File: src/rtl/spi_flash_pkg.sv
// Shared types and constants for the SPI flash master.
package spi_flash_pkg;

  localparam int SPI_BITS = 8;
  localparam int CNT_W    = 8;

  typedef enum logic [2:0] {
    IDLE      = 3'd0,
    SETUP     = 3'd1,
    SHIFT     = 3'd2,
    WAIT_NEXT = 3'd3,
    GAP       = 3'd4
  } state_t;

endpackage

File: src/rtl/spi_flash_master_clk_div.sv
// SCK half-period divider: emits a one-cycle half_tick in the last CLK
// cycle of every half-period while enabled, and restarts from 0 whenever
// it is disabled so every byte begins with a full low half.
module spi_flash_master_clk_div
  import spi_flash_pkg::*;
#(
  parameter int CLK_DIV = 4
) (
  input  logic CLK,
  input  logic RESET,
  input  logic en,
  output logic half_tick
);

  logic [CNT_W-1:0] div_cnt_reg;

  assign half_tick = en && (div_cnt_reg == CNT_W'(CLK_DIV - 1));

  // Free-running half-period counter, held at zero while disabled.
  always_ff @(posedge CLK or posedge RESET) begin
    if (RESET) begin
      div_cnt_reg <= '0;
    end else if (!en || half_tick) begin
      div_cnt_reg <= '0;
    end else begin
      div_cnt_reg <= div_cnt_reg + 1'b1;
    end
  end

endmodule

File: src/rtl/spi_flash_master.sv
// Mode-0 SPI master for the boot flash, feeding the PolarFire SPI pad macro.
// Optional build macro: SPI_OWNER_CHECK_EN (pad ownership gating and frame
// abort on loss of ownership). Without it, spi_owner is ignored.
module spi_flash_master
  import spi_flash_pkg::*;
#(
  parameter int CLK_DIV  = 4,
  parameter int CS_SETUP = 2,
  parameter int CS_GAP   = 4
) (
  input  logic       CLK,
  input  logic       RESET,
  input  logic [7:0] tx_data,
  input  logic       tx_valid,
  input  logic       tx_last,
  output logic       tx_ready,
  output logic [7:0] rx_data,
  output logic       rx_valid,
  output logic       busy,
  output logic       abort_err,
  output logic       spi_clk_o,
  output logic       spi_clk_oe,
  output logic       spi_d_o,
  output logic       spi_d_oe,
  output logic       spi_ss_o,
  output logic       spi_ss_oe,
  input  logic       spi_d_i,
  input  logic       spi_owner
);

  state_t state_reg, state_next;

  logic                sck_reg;
  logic                run_reg;
  logic                rx_valid_reg;
  logic                last_reg;
  logic                abort_err_reg;
  logic [SPI_BITS-1:0] tx_shift_reg;
  logic [SPI_BITS-1:0] rx_shift_reg;
  logic [SPI_BITS-1:0] rx_data_reg;
  logic [SPI_BITS-1:0] rx_assembled;
  logic [2:0]          bit_cnt_reg;
  logic [CNT_W-1:0]    cnt_reg;

  logic half_tick;
  logic owner_ok;
  logic pad_oe;
  logic framing;
  logic handshake;
  logic byte_done;
  logic abort;

`ifdef SPI_OWNER_CHECK_EN
  logic owner_reg;

  // One-stage registered copy of pad ownership drives all output enables.
  always_ff @(posedge CLK or posedge RESET) begin
    if (RESET) owner_reg <= 1'b1;
    else       owner_reg <= spi_owner;
  end

  assign owner_ok = spi_owner;
  assign pad_oe   = owner_reg;
`else
  logic unused_owner;
  assign unused_owner = spi_owner;
  assign owner_ok     = 1'b1;
  assign pad_oe       = 1'b1;
`endif

  spi_flash_master_clk_div #(
    .CLK_DIV (CLK_DIV)
  ) u_clk_div (
    .CLK       (CLK),
    .RESET     (RESET),
    .en        (state_reg == SHIFT),
    .half_tick (half_tick)
  );

  assign framing      = (state_reg == SETUP) || (state_reg == SHIFT) || (state_reg == WAIT_NEXT);
  assign abort        = framing && !owner_ok;
  assign handshake    = tx_valid && tx_ready;
  assign rx_assembled = {rx_shift_reg[SPI_BITS-2:0], spi_d_i};
  assign byte_done    = (state_reg == SHIFT) && half_tick && sck_reg && (bit_cnt_reg == 3'd0);

  assign spi_clk_o  = sck_reg;
  assign spi_d_o    = tx_shift_reg[SPI_BITS-1];
  assign spi_clk_oe = pad_oe;
  assign spi_d_oe   = pad_oe;
  assign spi_ss_oe  = pad_oe;
  assign rx_data    = rx_data_reg;
  assign rx_valid   = rx_valid_reg;
  assign abort_err  = abort_err_reg;

  // State register.
  always_ff @(posedge CLK or posedge RESET) begin
    if (RESET) state_reg <= IDLE;
    else       state_reg <= state_next;
  end

  // Next-state logic; loss of pad ownership beats everything mid-frame.
  always_comb begin
    state_next = state_reg;
    case (state_reg)
      IDLE:      if (handshake) state_next = SETUP;
      SETUP:     if (abort) state_next = GAP;
                 else if (cnt_reg == '0) state_next = SHIFT;
      SHIFT:     if (abort) state_next = GAP;
                 else if (byte_done) state_next = last_reg ? GAP : WAIT_NEXT;
      WAIT_NEXT: if (abort) state_next = GAP;
                 else if (handshake) state_next = SHIFT;
      GAP:       if (cnt_reg == '0) state_next = IDLE;
      default:   state_next = IDLE;
    endcase
  end

  // Outputs decoded from state. rx_valid_reg is high only in the first
  // WAIT_NEXT cycle, so it keeps tx_ready low there and a new byte can
  // never be accepted alongside the rx_valid pulse.
  always_comb begin
    busy     = (state_reg != IDLE);
    spi_ss_o = !framing;
    tx_ready = 1'b0;
    if (run_reg && owner_ok) begin
      if (state_reg == IDLE) tx_ready = 1'b1;
      if ((state_reg == WAIT_NEXT) && !rx_valid_reg) tx_ready = 1'b1;
    end
  end

  // Shift datapath, SCK phase and setup/gap counter.
  always_ff @(posedge CLK or posedge RESET) begin
    if (RESET) begin
      run_reg       <= 1'b0;
      sck_reg       <= 1'b0;
      rx_valid_reg  <= 1'b0;
      last_reg      <= 1'b0;
      abort_err_reg <= 1'b0;
      tx_shift_reg  <= '0;
      rx_shift_reg  <= '0;
      rx_data_reg   <= '0;
      bit_cnt_reg   <= '0;
      cnt_reg       <= '0;
    end else begin
      run_reg      <= 1'b1;
      rx_valid_reg <= 1'b0;
      if (abort) begin
        sck_reg       <= 1'b0;
        cnt_reg       <= CNT_W'(CS_GAP - 1);
        abort_err_reg <= 1'b1;
      end else if (handshake) begin
        tx_shift_reg  <= tx_data;
        last_reg      <= tx_last;
        bit_cnt_reg   <= 3'(SPI_BITS - 1);
        cnt_reg       <= CNT_W'(CS_SETUP - 1);
        abort_err_reg <= 1'b0;
      end else begin
        case (state_reg)
          SETUP, GAP: begin
            if (cnt_reg != '0) cnt_reg <= cnt_reg - 1'b1;
          end
          SHIFT: begin
            if (half_tick && !sck_reg) begin
              sck_reg <= 1'b1;
            end else if (half_tick) begin
              // End of high half: sample MISO, drop SCK, advance MOSI.
              sck_reg      <= 1'b0;
              rx_shift_reg <= rx_assembled;
              if (bit_cnt_reg == 3'd0) begin
                rx_data_reg  <= rx_assembled;
                rx_valid_reg <= 1'b1;
                cnt_reg      <= CNT_W'(CS_GAP - 1);
              end else begin
                bit_cnt_reg  <= bit_cnt_reg - 1'b1;
                tx_shift_reg <= {tx_shift_reg[SPI_BITS-2:0], 1'b0};
              end
            end
          end
          default: ;
        endcase
      end
    end
  end

endmodule
File: config.mk
export PLATFORM = ihp-sg13g2
export DESIGN_NAME = spi_flash_master
export DESIGN_NICKNAME = d
export VERILOG_FILES = /design/src/rtl/spi_flash_pkg.sv /design/src/rtl/spi_flash_master_clk_div.sv /design/src/rtl/spi_flash_master.sv
export SDC_FILE = /design/constraint.sdc
export NUM_CORES = 1
export LEC_CHECK = 0
export BUFFER_PORTS_ARGS = -buffer_cell sg13g2_buf_4
export CAP_MARGIN = 20
export CORE_MARGIN = 17
export CORE_UTILIZATION = 55
export CTS_CLUSTER_SIZE = 8
export DETAILED_ROUTE_END_ITERATION = 12
export GPL_ROUTABILITY_DRIVEN = 0
export PLACE_DENSITY = 0.77
export SYNTH_ARGS = -nofsm -noshare
export SYNTH_HDL_FRONTEND = slang
export SYNTH_HIERARCHICAL = 1
export SYNTH_SLANG_ARGS = --single-unit
File: constraint.sdc
create_clock -name CLK -period 2.3 [get_ports CLK]
set_input_delay 0.23 -clock CLK [delete_from_list [all_inputs] [get_ports CLK]]
set_output_delay 0.23 -clock CLK [all_outputs]
set_load 0.02 [all_outputs]
# Word-level counts from Yosys, hierarchy flattened
# Cells that the tools add are included.
[word_totals] ff_bits=49 latch_bits=0 ram_bits=0 word_cells=96 output_inout_bits=18 inputBits=14 romBits=0 memories=0
[classes] muxes=34 n_shift=0 n_reduce_logical=30 multipliers=0 add_sub_neg=3 n_lt_le_gt_ge=0 div=0 bitwise_logic=2 n_eq_ne=16
[op_table] op="$mux 8" count=11
[op_table] op="$mux 3" count=11
[op_table] op="$pmux 8 s2" count=1
[op_table] op="$pmux 3 s5" count=1
[op_table] op="$reduce_and 5->1" count=3
[op_table] op="$ne 2x2->1 const B" count=6
[op_table] op="$ne 3x3->1 const B" count=4
[op_table] op="$mux 1" count=10
[op_table] op="$add 8x1->8 const B" count=1
[op_table] op="$eq 8x2->1 const B" count=1
[op_table] op="$logic_not 8->1" count=1
[op_table] op="$reduce_and 4->1" count=2
[op_table] op="$reduce_bool 8->1" count=1
[op_table] op="$sub 8x1->8 const B" count=1
[op_table] op="$logic_and 1x1->1" count=7
[op_table] op="$eq 3x2->1 const B" count=2
[op_table] op="$logic_not 3->1" count=2
[op_table] op="$reduce_bool 2->1" count=3
[op_table] op="$reduce_bool 3->1" count=2
[op_table] op="$logic_not 1->1" count=4
[op_table] op="$eq 3x1->1 const B" count=1
[op_table] op="$eq 3x3->1 const B" count=1
[op_table] op="$logic_or 1x1->1" count=3
[op_table] op="$reduce_and 3->1" count=1
[op_table] op="other kinds (4)" count=5

# Depth between registers and ports, before layout
# Gate-level depths: netlist (run 1).
[depth] ltp_word=7 mapped_depth=12

# Cells and area by module
# Netlist (run 1), hierarchy kept.
[by_module_without_submodules] module="spi_flash_master" area_per_inst_um2=3703.0 cells_per_inst=193 instances=1 seq_area_each_um2=2008.5
[by_module_without_submodules] module="spi_flash_master_clk_div" area_per_inst_um2=725.8 cells_per_inst=41 instances=1 seq_area_each_um2=391.9

# Least setup slack after synthesis (run 1)
# OpenSTA, ideal clock, no wires.
[synth_path] path_type="flip-flop to flip-flop" startpoint="reg state_reg[0]" endpoint="reg tx_shift_reg[1]" path_slack_ps=603 required_ps=2178 setup_time_ps=122 arrival_time_ps=1575 stages_incl_launch_ff=11 period_less_slack_ps=1697 cell_sequence="dfrbpq_1 > buf_16 > nor2_2 > nand2_1 > inv_1 > nand2b_1 > nor4_1 > nand4_1 > nor2_2 > mux2_1 > mux2_1"
[synth_rtl] item="start: declaration" line_no="spi_flash_master.sv:31" text="state_t state_reg, state_next;"
[synth_rtl] item="start signal: assignment" line_no="spi_flash_master.sv:98" text="else state_reg <= state_next;"
[synth_rtl] item="$eq 3x2->1 (*)" line_no="spi_flash_master.sv:76" text=".en (state_reg == SHIFT),"
[synth_rtl] item="$logic_and 1x1->1 (*)" line_no="spi_flash_master_clk_div.sv:17" text="assign half_tick = en && (div_cnt_reg == CNT_W'(CLK_DIV - 1));"
[synth_rtl] item="named net half_tick" line_no="spi_flash_master.sv:45" text="logic half_tick;"
[synth_rtl] item="$logic_and 1x1->1" line_no="spi_flash_master.sv:162" text="if (half_tick && !sck_reg) begin"
[synth_rtl] item="$ne 2x2->1 (no source line)"
[synth_rtl] item="$reduce_and 4->1 (no source line) (*)"
[synth_rtl] item="end signal: assignment" line_no="spi_flash_master.sv:151" text="tx_shift_reg <= tx_data;"
[synth_rtl] item="end signal: assignment" line_no="spi_flash_master.sv:174" text="tx_shift_reg <= {tx_shift_reg[SPI_BITS-2:0], 1'b0};"
[synth_rtl] item="end: declaration" line_no="spi_flash_master.sv:38" text="logic [SPI_BITS-1:0] tx_shift_reg;"
# The timed path passes the listed nets; every way through them passes the cells marked *.
# A chain may end at the register's enable or synchronous reset.

# Final worst setup path (run 1)
[layout_path] startpoint="reg state_reg[2]" endpoint="reg cnt_reg[5]"
[layout_rtl] item="$eq 3x2->1 (*)" line_no="spi_flash_master.sv:76"
[layout_rtl] item="$logic_and 1x1->1 (*)" line_no="spi_flash_master_clk_div.sv:17"
[layout_rtl] item="named net half_tick" line_no="spi_flash_master.sv:45"
[layout_rtl] item="$logic_and 1x1->1" line_no="spi_flash_master.sv:162"
[layout_rtl] item="$ne 3x3->1 (no source line)"
[layout_rtl] item="$reduce_and 5->1 (no source line) (*)"
[layout_rtl] item="end signal: assignment" line_no="spi_flash_master.sv:154" text="cnt_reg <= CNT_W'(CS_SETUP - 1);"
[layout_rtl] item="end signal: assignment" line_no="spi_flash_master.sv:159" text="if (cnt_reg != '0) cnt_reg <= cnt_reg - 1'b1;"
[layout_rtl] item="end signal: assignment" line_no="spi_flash_master.sv:171" text="cnt_reg <= CNT_W'(CS_GAP - 1);"
[layout_rtl] item="end: declaration" line_no="spi_flash_master.sv:43" text="logic [CNT_W-1:0] cnt_reg;"
# Marked as above.

==> reports/results.ini, run 1 <==
[cts]
cts-buffers-inserted = 9
clock_latency_ps = 230
cts_resized = 0
root_buffer = buf_4
cts_hold_buf = 0
clk_pin_slew_ps = 50
htreeDepth = 3
postCtsSetupBuffers = 0
cts_buffer_depth = 2
cts_tree = done
cts.sinks = 49

[drt]
drt.antenna.violating_nets = 0
initialDrtViolationCount = 138
drc = 0
drt-pass1-iter-count = 4
viasPerCell = 6.03
vias = 1700
wl_per_cell_um = 21.8
drt_wl_total_um = 6140

[timing]
fin_setup_tns_ps = 0
max_freq_ghz = 0.524
finalSetupViolCount = 0
hold_viol_final = 0
period_minus_slack_ps = 1910
finalCritPeriodShare_pct = 82.9
finalClockSkew_ps = 4.16
slew_headroom_pct = 85.7
holdWs_ps = 154
rsz0062_at_grt = no
max_slew.worst_pin.slew_ps = 359
drv_fanout = 0
slew_violations = 0
timing.final.ws_setup_ps = 393

[critical_path]
cp_data_required_time_ps = 2420
arrival_ps = 2030
critPathMaxStageDelay_ps = 260
critical_path_class = flop to flop
worst_path_max_delay_cell = nor4_1
path_buf_inv = 2
crit_path_end_kind = flop
worst_path_dominant_cell_family = simple AND/OR/NAND/NOR gates
start_kind = flop
crit_path_max_fanout = 7
worstPathCellList = nor2_2, nand2_1, inv_1, nand2b_1, nor4_1, nand2_1, nand2b_1, a22oi_1, buf_1, and2_1, mux2_1

[power_and_ir_drop]
seq_power_share_pct = 62.6
p_int_mw = 1.75
p_per_area_nw_per_um2 = 464
clockPowerShare_pct = 14.7
max-vdd-ir-drop_mv = 3.74
power_frac_comb_pct = 22.7
p_leak_nw = 208
switching_share_pct = 23.5
p_switching_uw = 536
total_power_mw = 2.28

[cells_and_area]
n_antenna_cell = 0
final_cell_area_um2 = 4920
stdcell_count = 282
fin_nets = 291
fin_util_pct = 63.4
synthToLayoutAreaGrowth_pct = 11.1
drive_above_1_share_pct = 15.2

[floorplanning]
chipHeight_um = 124
dieArea_um2 = 15300
initial_core_util_pct = 57.1
die_w_um = 124
core_um2 = 7760
n_tap_cell = 0
fp-row-count = 23
io_pins = 32

[place]
post-place-cells = 266
port_buffers = 26
post-place-ws_ps = 456
dpl_cell_area_um2 = 4750
dp_hpwl_um = 4570

[global_routing]
grt-ovfl-total = 0
grt_pass1_wl_um = 10300
grt_max_degree = 9
first_global_vias = 1746
grt_usage_pct = 6.06
antenna_found_initial = 0

[synthesis]
ys_warn_count = 4
post_synth_num_cell_types = 33
post_synth.cell_area_avg_um2 = 18.9
seq_area_frac_synth_pct = 54.2
netlist_area_um2 = 4430
synth_cells = 234
ys_seq_elements = 49

[run]
drv_cap = 0

[worst_hold_path]
hold_class = input port to flop

[run_status]
status = completed

[power groups by stage]
stage               combinational, mW  sequential, mW  clock, mW
CTS                             0.517            1.43      0.348
global route                    0.581            1.44      0.383
finish                          0.518            1.43      0.336
floorplan                       0.439            1.43          0
global placement                0.505            1.44          0
detailed placement              0.509            1.44          0
[path summary, 6_finish.rpt]
kind	from	end	slack, ps	depth (start not counted)
min	tx_last	last_reg	150	3
min reg2reg	cnt_reg[7]	cnt_reg[7]	280	1
max in group asynchronous	RESET	tx_shift_reg[1]	1320	5
max reg2reg	state_reg[2]	cnt_reg[5]	390	11
min in group asynchronous	RESET	rx_data[5]	310	2
max	state_reg[2]	cnt_reg[5]	390	11
[cells in the mapped netlist]
cell type | n | area, um^2
nor2b_1 | 2 | 18.1
xor2_1 | 3 | 43.5
o21ai_1 | 22 | 200
inv_1 | 17 | 92.5
a221oi_1 | 2 | 29.0
nor2_2 | 3 | 32.7
mux2_1 | 24 | 435
or2_1 | 6 | 54.4
or3_2 | 2 | 29.0
xnor2_1 | 5 | 72.6
and3_1 | 5 | 63.5
nand3b_1 | 1 | 12.7
a21o_1 | 5 | 63.5
buf_16 | 2 | 90.7
tiehi | 1 | 7.26
nor2_1 | 10 | 72.6
nand3_1 | 3 | 27.2
buf_2 | 3 | 27.2
and2_1 | 3 | 27.2
buf_1 | 5 | 36.3
nor4_1 | 3 | 32.7
nor3_2 | 2 | 32.7
a22oi_1 | 5 | 54.2
a21oi_1 | 7 | 63.5
or3_1 | 2 | 25.4
nor4_2 | 1 | 21.8
nand2_1 | 14 | 102
nand4_1 | 4 | 43.5
tielo | 1 | 7.26
nor3_1 | 14 | 127
buf_4 | 2 | 29.0
dfrbpq_1 | 49 | 2400
nand2b_1 | 6 | 54.4
[logic make-up after synthesis]
family / after synthesis / synth area share, %
xor+xnor: 8 / 2.62
flops: 49 / 54.2
buf+inv: 29 / 6.23
mux: 24 / 9.83
simple gates: 81 / 17.5
compound gates: 41 / 9.25
other cells: 2 / 0.328
[area by class of cell]
type / count / area, um^2
clock inverters: 7 / 38.1
fillers: 371 / 2840
clock buffers: 9 / 131
tie cells: 5 / 36.3
repair buffers: 41 / 486
multi-input cells: 154 / 1740
inverters: 17 / 92.5
flip-flops and latches: 49 / 2400
[worst register-to-register path, stage delays in order (launching register included)]
cell and delay (ps):
dfrbpq_1 220, nor2_2 80, nand2_1 90, inv_1 120, nand2b_1 100, nor4_1 260, nand2_1 150, nand2b_1 110
a22oi_1 240, buf_1 190, and2_1 130, mux2_1 90
[cells in the final DEF, fill, tap and decap left out, types with 3 or more instances in the layout]
master,netlist,routed
inv_1,17,24
nor4_1,3,3
tiehi,1,4
xor2_1,3,3
nand3_1,3,3
o21ai_1,22,22
nor3_1,14,14
a21o_1,5,5
xnor2_1,5,5
buf_1,5,15
nand4_1,4,4
and2_1,3,3
buf_4,2,35
dfrbpq_1,49,49
and3_1,5,5
nand2b_1,6,6
a22oi_1,5,5
nor2_1,10,10
mux2_1,24,24
nand2_1,14,14
or2_1,6,6
nor2_2,3,3
a21oi_1,7,7
[per-layer routing]
layer	share of wire (%)	up-vias	routed length [um]	global-route usage, %
Metal1	-	934	-	-
Metal2	56	746	3460	16.9
Metal3	42	20	2600	8.53
Metal4	1.4	0	84	0
Metal5	0	-	0	0
Power figures use the tool's default switching activity.
==> run 2: changes to the inputs <==
clock period = 1.8 ns   (was 2.3 ns; I/O delays follow)
==> run 2 against run 1 <==
  * Cell count grew 1.8%
  * Design area up 1.1%
  * Worst hold slack got worse by 48 ps
==> reports/results.ini, run 2 (synthesis results as in run 1) <==
[global_routing]
grt-ovfl-total = 0  ; unchanged
grt_pass1_wl_um = 10800  ; +4.3%
grt_usage_pct = 6.18  ; +0.12 points
first_global_vias = 1813  ; +3.8%
grt_max_degree = 9  ; unchanged
antenna_found_initial = 0  ; unchanged

[run]
drv_cap = 0  ; unchanged

[power_and_ir_drop]
max-vdd-ir-drop_mv = 5.44  ; +46%
p_leak_nw = 200  ; -4.0%
p_per_area_nw_per_um2 = 587  ; +27%

[timing]
fin_setup_tns_ps = 0  ; unchanged
finalSetupViolCount = 0  ; unchanged
drv_fanout = 0  ; unchanged
max_freq_ghz = 0.631  ; +20%
rsz0062_at_grt = no
slew_violations = 0  ; unchanged
hold_viol_final = 0  ; unchanged
period_minus_slack_ps = 1590  ; -322 ps
holdWs_ps = 106  ; -47.7 ps
max_slew.worst_pin.slew_ps = 365  ; +5.95 ps
finalCritPeriodShare_pct = 88.1  ; +5.1 points
slew_headroom_pct = 85.4  ; -0.24 points
finalClockSkew_ps = 5.39  ; +1.23 ps

[drt]
drt-pass1-iter-count = 4  ; unchanged
route.metal3.wl_um = 2620  ; +0.58%
drc = 0  ; unchanged
highest_layer = Metal4
drt.antenna.violating_nets = 0  ; unchanged
drt_wl_total_um = 6320  ; +2.9%
initialDrtViolationCount = 121  ; -12%
drt-metal2-wl_um = 3640  ; +5.3%
wl_metal4_um = 68  ; -19%
vias = 1717  ; +1.0%
wl_per_cell_um = 22.0  ; +1.2%
viasPerCell = 5.98  ; -0.76%

[cells_and_area]
n_fill_cell = 391  ; +5.4%
final_common_cell = dfrbpq_1
drive_above_1_share_pct = 16.0  ; +0.78 points
fin_nets = 296  ; +1.7%
layout_common_cells = 49 x dfrbpq_1, 36 x buf_4, 24 x mux2_1, 24 x inv_1, 22 x o21ai_1
n_antenna_cell = 0  ; unchanged
synthToLayoutAreaGrowth_pct = 12.4
multi_input_area_um2 = 1750  ; +0.63%
seq_area_um2 = 2400  ; unchanged

[cts]
htreeDepth = 3  ; unchanged
cts_hold_buf = 0  ; unchanged
cts-buffers-inserted = 9  ; unchanged
cts_tree = done
root_buffer = buf_4
cts.sinks = 49  ; unchanged
clk_pin_slew_ps = 50  ; about the same
clock_latency_ps = 230  ; about the same
cts_buffer_depth = 2  ; unchanged

[place]
dp_hpwl_um = 4760  ; +4.2%
port_buffers = 26  ; unchanged

[floorplanning]
fp-row-count = 23  ; unchanged
core_um2 = 7760  ; unchanged
dieArea_um2 = 15300  ; unchanged
chipHeight_um = 124  ; unchanged
n_tap_cell = 0  ; unchanged
initial_core_util_pct = 57.1  ; unchanged
die_w_um = 124  ; unchanged
io_pins = 32  ; unchanged

[critical_path]
crit_path_end_kind = flop
start_kind = flop
critical_path_class = flop to flop
reg2reg_depth = 10  ; -1
cp_data_required_time_ps = 1920  ; -500 ps
crit_path_max_fanout = 8  ; +1
arrival_ps = 1700  ; -330 ps

[worst_hold_path]
hold_path_depth = 3  ; unchanged
hold_class = input port to flop

[run_status]
status = completed

## run 2: changes by cell type in the layout (fill, tap and decap cells not counted)
cell	before	now
buf_1	15	18
buf_2	0	1
buf_4	35	36
nor4_1	3	2
nor4_2	1	2
## run 2: per-layer routing
metal   track usage, %  vias to the layer above
Metal5               0                        -
Metal4               0                        0
Metal3            8.78                       14
Metal1               -                      943
Metal2            17.1                      760
## run 2: layout make-up
type | count | area share, %
clock buffers | 9 | 2.62
inverters | 17 | 1.86
repair buffers | 46 | 10.7
tie cells | 5 | 0.729
flip-flops and latches | 49 | 48.2
clock inverters | 7 | 0.765
multi-input cells | 154 | 35.1
## run 2: path summary, 6_finish.rpt
check	slack, ps	end	from
min	110	tx_shift_reg[0]	tx_data[0]
min reg2reg	280	cnt_reg[7]	cnt_reg[7]
max	210	tx_shift_reg[2]	state_reg[0]
max reg2reg	210	tx_shift_reg[2]	state_reg[0]
min in group asynchronous	230	rx_shift_reg[4]	RESET
max in group asynchronous	1030	cnt_reg[7]	RESET
## run 2: where the power goes
part / internal [mW] / switching (mW) / total, mW
Clock: 0.196 / 0.237 / 0.433
Sequential: 1.73 / 0.0862 / 1.81
Combinational: 0.314 / 0.363 / 0.677
Total: 2.24 / 0.686 / 2.92
## run 2: repair_timing
action,in CTS,in global routing
gates resized for setup,0,1
setup endpoints to repair,0,26
setup buffers,0,1
## run 2: stage by stage
stage / area, um^2 / instances / util [%] / worst slack (ps) / power [mW]
4_1_cts: 4950 / 286 / 63.8 / 55.3 / 2.94
5_1_grt: 4980 / 287 / 64.1 / 64.0 / 3.08
3_5_place_dp: 4780 / 270 / 61.6 / 94.0 / 2.51
6_report: 4980 / 287 / 64.1 / 215 / 2.92
3_3_place_gp: 4780 / 270 / 61.6 / 137 / 2.50
2_1_floorplan: 4450 / 237 / - / 103 / 2.38
## run 2: worst max-delay path, stage by stage, from the launching register on
cell and delay [ps]:
dfrbpq_1 210, nor2_2 80, nand2_1 90, inv_1 60
nand2b_1 100, nor4_2 180, nand4_1 160, buf_4 120
nor2_2 170, mux2_1 210, mux2_1 110
==> run 3: changes to the inputs <==
CORE_UTILIZATION = 49   (was 55)
PLACE_DENSITY = 0.7   (was 0.77)
==> run 3 against run 2 <==
  * Cell count shrank 0.35%
  * Total power grew 0.40%
  * Wire length grew 2.5%
  * Global-route usage shrank 0.26 points
  * Clock power grew 1%
  * Register-to-register slack is essentially flat
  * Critical path type unchanged
==> reports/results.ini, run 3 (synthesis results as in run 1) <==
[run_status]
status = completed

[cts]
clock_latency_ps = 240  ; about the same
cts_tree = done
cts-buffers-inserted = 9  ; unchanged
root_buffer = buf_4
clk_pin_slew_ps = 50  ; about the same
htreeDepth = 3  ; unchanged
postCtsSetupBuffers = 0  ; unchanged
cts_buffer_depth = 2  ; unchanged
cts.sinks = 49  ; unchanged

[global_routing]
first_global_vias = 1831  ; +0.99%
grt_pass1_wl_um = 10800  ; +0.20%
antenna_found_initial = 0  ; unchanged
grt-ovfl-total = 0  ; unchanged
grt_usage_pct = 5.92  ; -0.26 points
grt_max_degree = 9  ; unchanged

[timing]
max_slew.worst_pin.slew_ps = 360  ; -5.27 ps
holdWs_ps = 100  ; -5.73 ps
finalSetupViolCount = 0  ; unchanged
finalCritPeriodShare_pct = 88.8  ; +0.75 points
period_minus_slack_ps = 1600  ; +13.5 ps
drv_fanout = 0  ; unchanged
max_freq_ghz = 0.626  ; -0.84%
finalClockSkew_ps = 4.80  ; -0.595 ps
slew_violations = 0  ; unchanged
hold_viol_final = 0  ; unchanged
rsz0062_at_grt = no
slew_headroom_pct = 85.6  ; +0.21 points
fin_setup_tns_ps = 0  ; unchanged

[place]
dp_hpwl_um = 4930  ; +3.4%
dpl_cell_area_um2 = 4790  ; about the same
port_buffers = 26  ; unchanged

[floorplanning]
die_w_um = 129  ; +4.3%
initial_core_util_pct = 51.6  ; -5.4 points
core_um2 = 8580  ; +11%
n_tap_cell = 0  ; unchanged
io_pins = 32  ; unchanged
fp-row-count = 24  ; +4.3%
chipHeight_um = 129  ; +4.3%
dieArea_um2 = 16700  ; +8.8%

[run]
drv_cap = 0  ; unchanged

[critical_path]
reg2reg_depth = 12  ; +2
crit_path_end_kind = flop
cp_data_required_time_ps = 1930  ; about the same
crit_path_max_fanout = 7  ; -1
critical_path_class = flop to flop
rrSetupSlack_ps = 200  ; about the same
start_kind = flop
arrival_ps = 1720  ; +20 ps

[drt]
initialDrtViolationCount = 106  ; -12%
highest_layer = Metal4
drt.antenna.violating_nets = 0  ; unchanged
drt-metal2-wl_um = 3650  ; +0.33%
wl_metal4_um = 116  ; +71%
vias = 1726  ; +0.52%
drc = 0  ; unchanged
drt_wl_total_um = 6480  ; +2.5%
wl_per_cell_um = 22.7  ; +2.8%
viasPerCell = 6.03  ; +0.88%
route.metal3.wl_um = 2710  ; +3.7%
drt-pass1-iter-count = 4  ; unchanged

[cells_and_area]
fin_nets = 295  ; -0.34%
drive_above_1_share_pct = 16.4  ; +0.41 points
n_fill_cell = 459  ; +17%
final_common_cell = dfrbpq_1
n_antenna_cell = 0  ; unchanged
synthToLayoutAreaGrowth_pct = 12.2
multi_input_area_um2 = 1750  ; unchanged
fin_util_pct = 57.9  ; -6.2 points
final_cell_area_um2 = 4970  ; -0.22%
seq_area_um2 = 2400  ; unchanged
layout_common_cells = 49 x dfrbpq_1, 35 x buf_4, 24 x mux2_1, 24 x inv_1, 22 x o21ai_1

[power_and_ir_drop]
p_leak_nw = 250  ; +25%
max-vdd-ir-drop_mv = 4.35  ; -20%
p_per_area_nw_per_um2 = 591  ; +0.61%
total_power_mw = 2.94  ; +0.40%

[worst_hold_path]
hold_path_depth = 3  ; unchanged
hold_class = input port to flop

==> run 3: cell types whose count changed in the layout (fill, tap and decap cells not counted) <==
cell / previous run / this run
buf_4: 36 / 35
buf_1: 18 / 16
buf_2: 1 / 3
==> run 3: path summary, 6_finish.rpt <==
kind,end,start
setup reg to reg,cnt_reg[5],state_reg[0]
max in group asynchronous,cnt_reg[1],RESET
hold reg to reg,cnt_reg[7],cnt_reg[7]
setup / recovery,cnt_reg[5],state_reg[0]
hold / removal,tx_shift_reg[0],tx_data[0]
min in group asynchronous,rx_shift_reg[6],RESET
==> run 3: area by class of cell <==
type	instances	area share, %
sequential	49	48.3
multi-input combinational	154	35.2
timing repair buffer	45	10.5
clock buffer	9	2.63
inverter	17	1.86
clock inverter	7	0.767
tie	5	0.730
==> run 3: layer usage <==
| layer | vias up | global-route usage [%] |
|---|---|---|
| Metal1 | 945 | - |
| Metal2 | 754 | 16.0 |
| Metal3 | 27 | 8.59 |
| Metal4 | 0 | 0 |
| Metal5 | - | 0 |
==> run 3: power breakdown <==
group,internal (mW),total [mW],switching (mW)
sequential,1.73,1.81,0.0861
combinational,0.316,0.683,0.367
clock,0.196,0.439,0.243
total,2.24,2.94,0.696
==> run 3: worst max-delay path, stage by stage (launching register included) <==
cell,delay [ps]
dfrbpq_1,200
nor2_2,90
nand2_1,100
inv_1,50
nand2b_1,80
nor4_2,150
buf_1,140
nand2_1,100
nand2b_1,110
a22oi_1,120
buf_2,140
and2_1,110
mux2_1,90
==> run 3: what timing repair did <==
action | 4_1_cts | 5_1_grt
gates resized for setup | 0 | 2
endpoints found under the setup margin | 0 | 10
hold buffers | 0 | 0
==> run 3: per-stage QoR <==
stage                     setup slack, ps  instances
after floorplan                       103        237
after global placement                141        270
after detailed placement              130        270
after CTS                             110        286
after global routing                 23.2        286
final                                 201        286
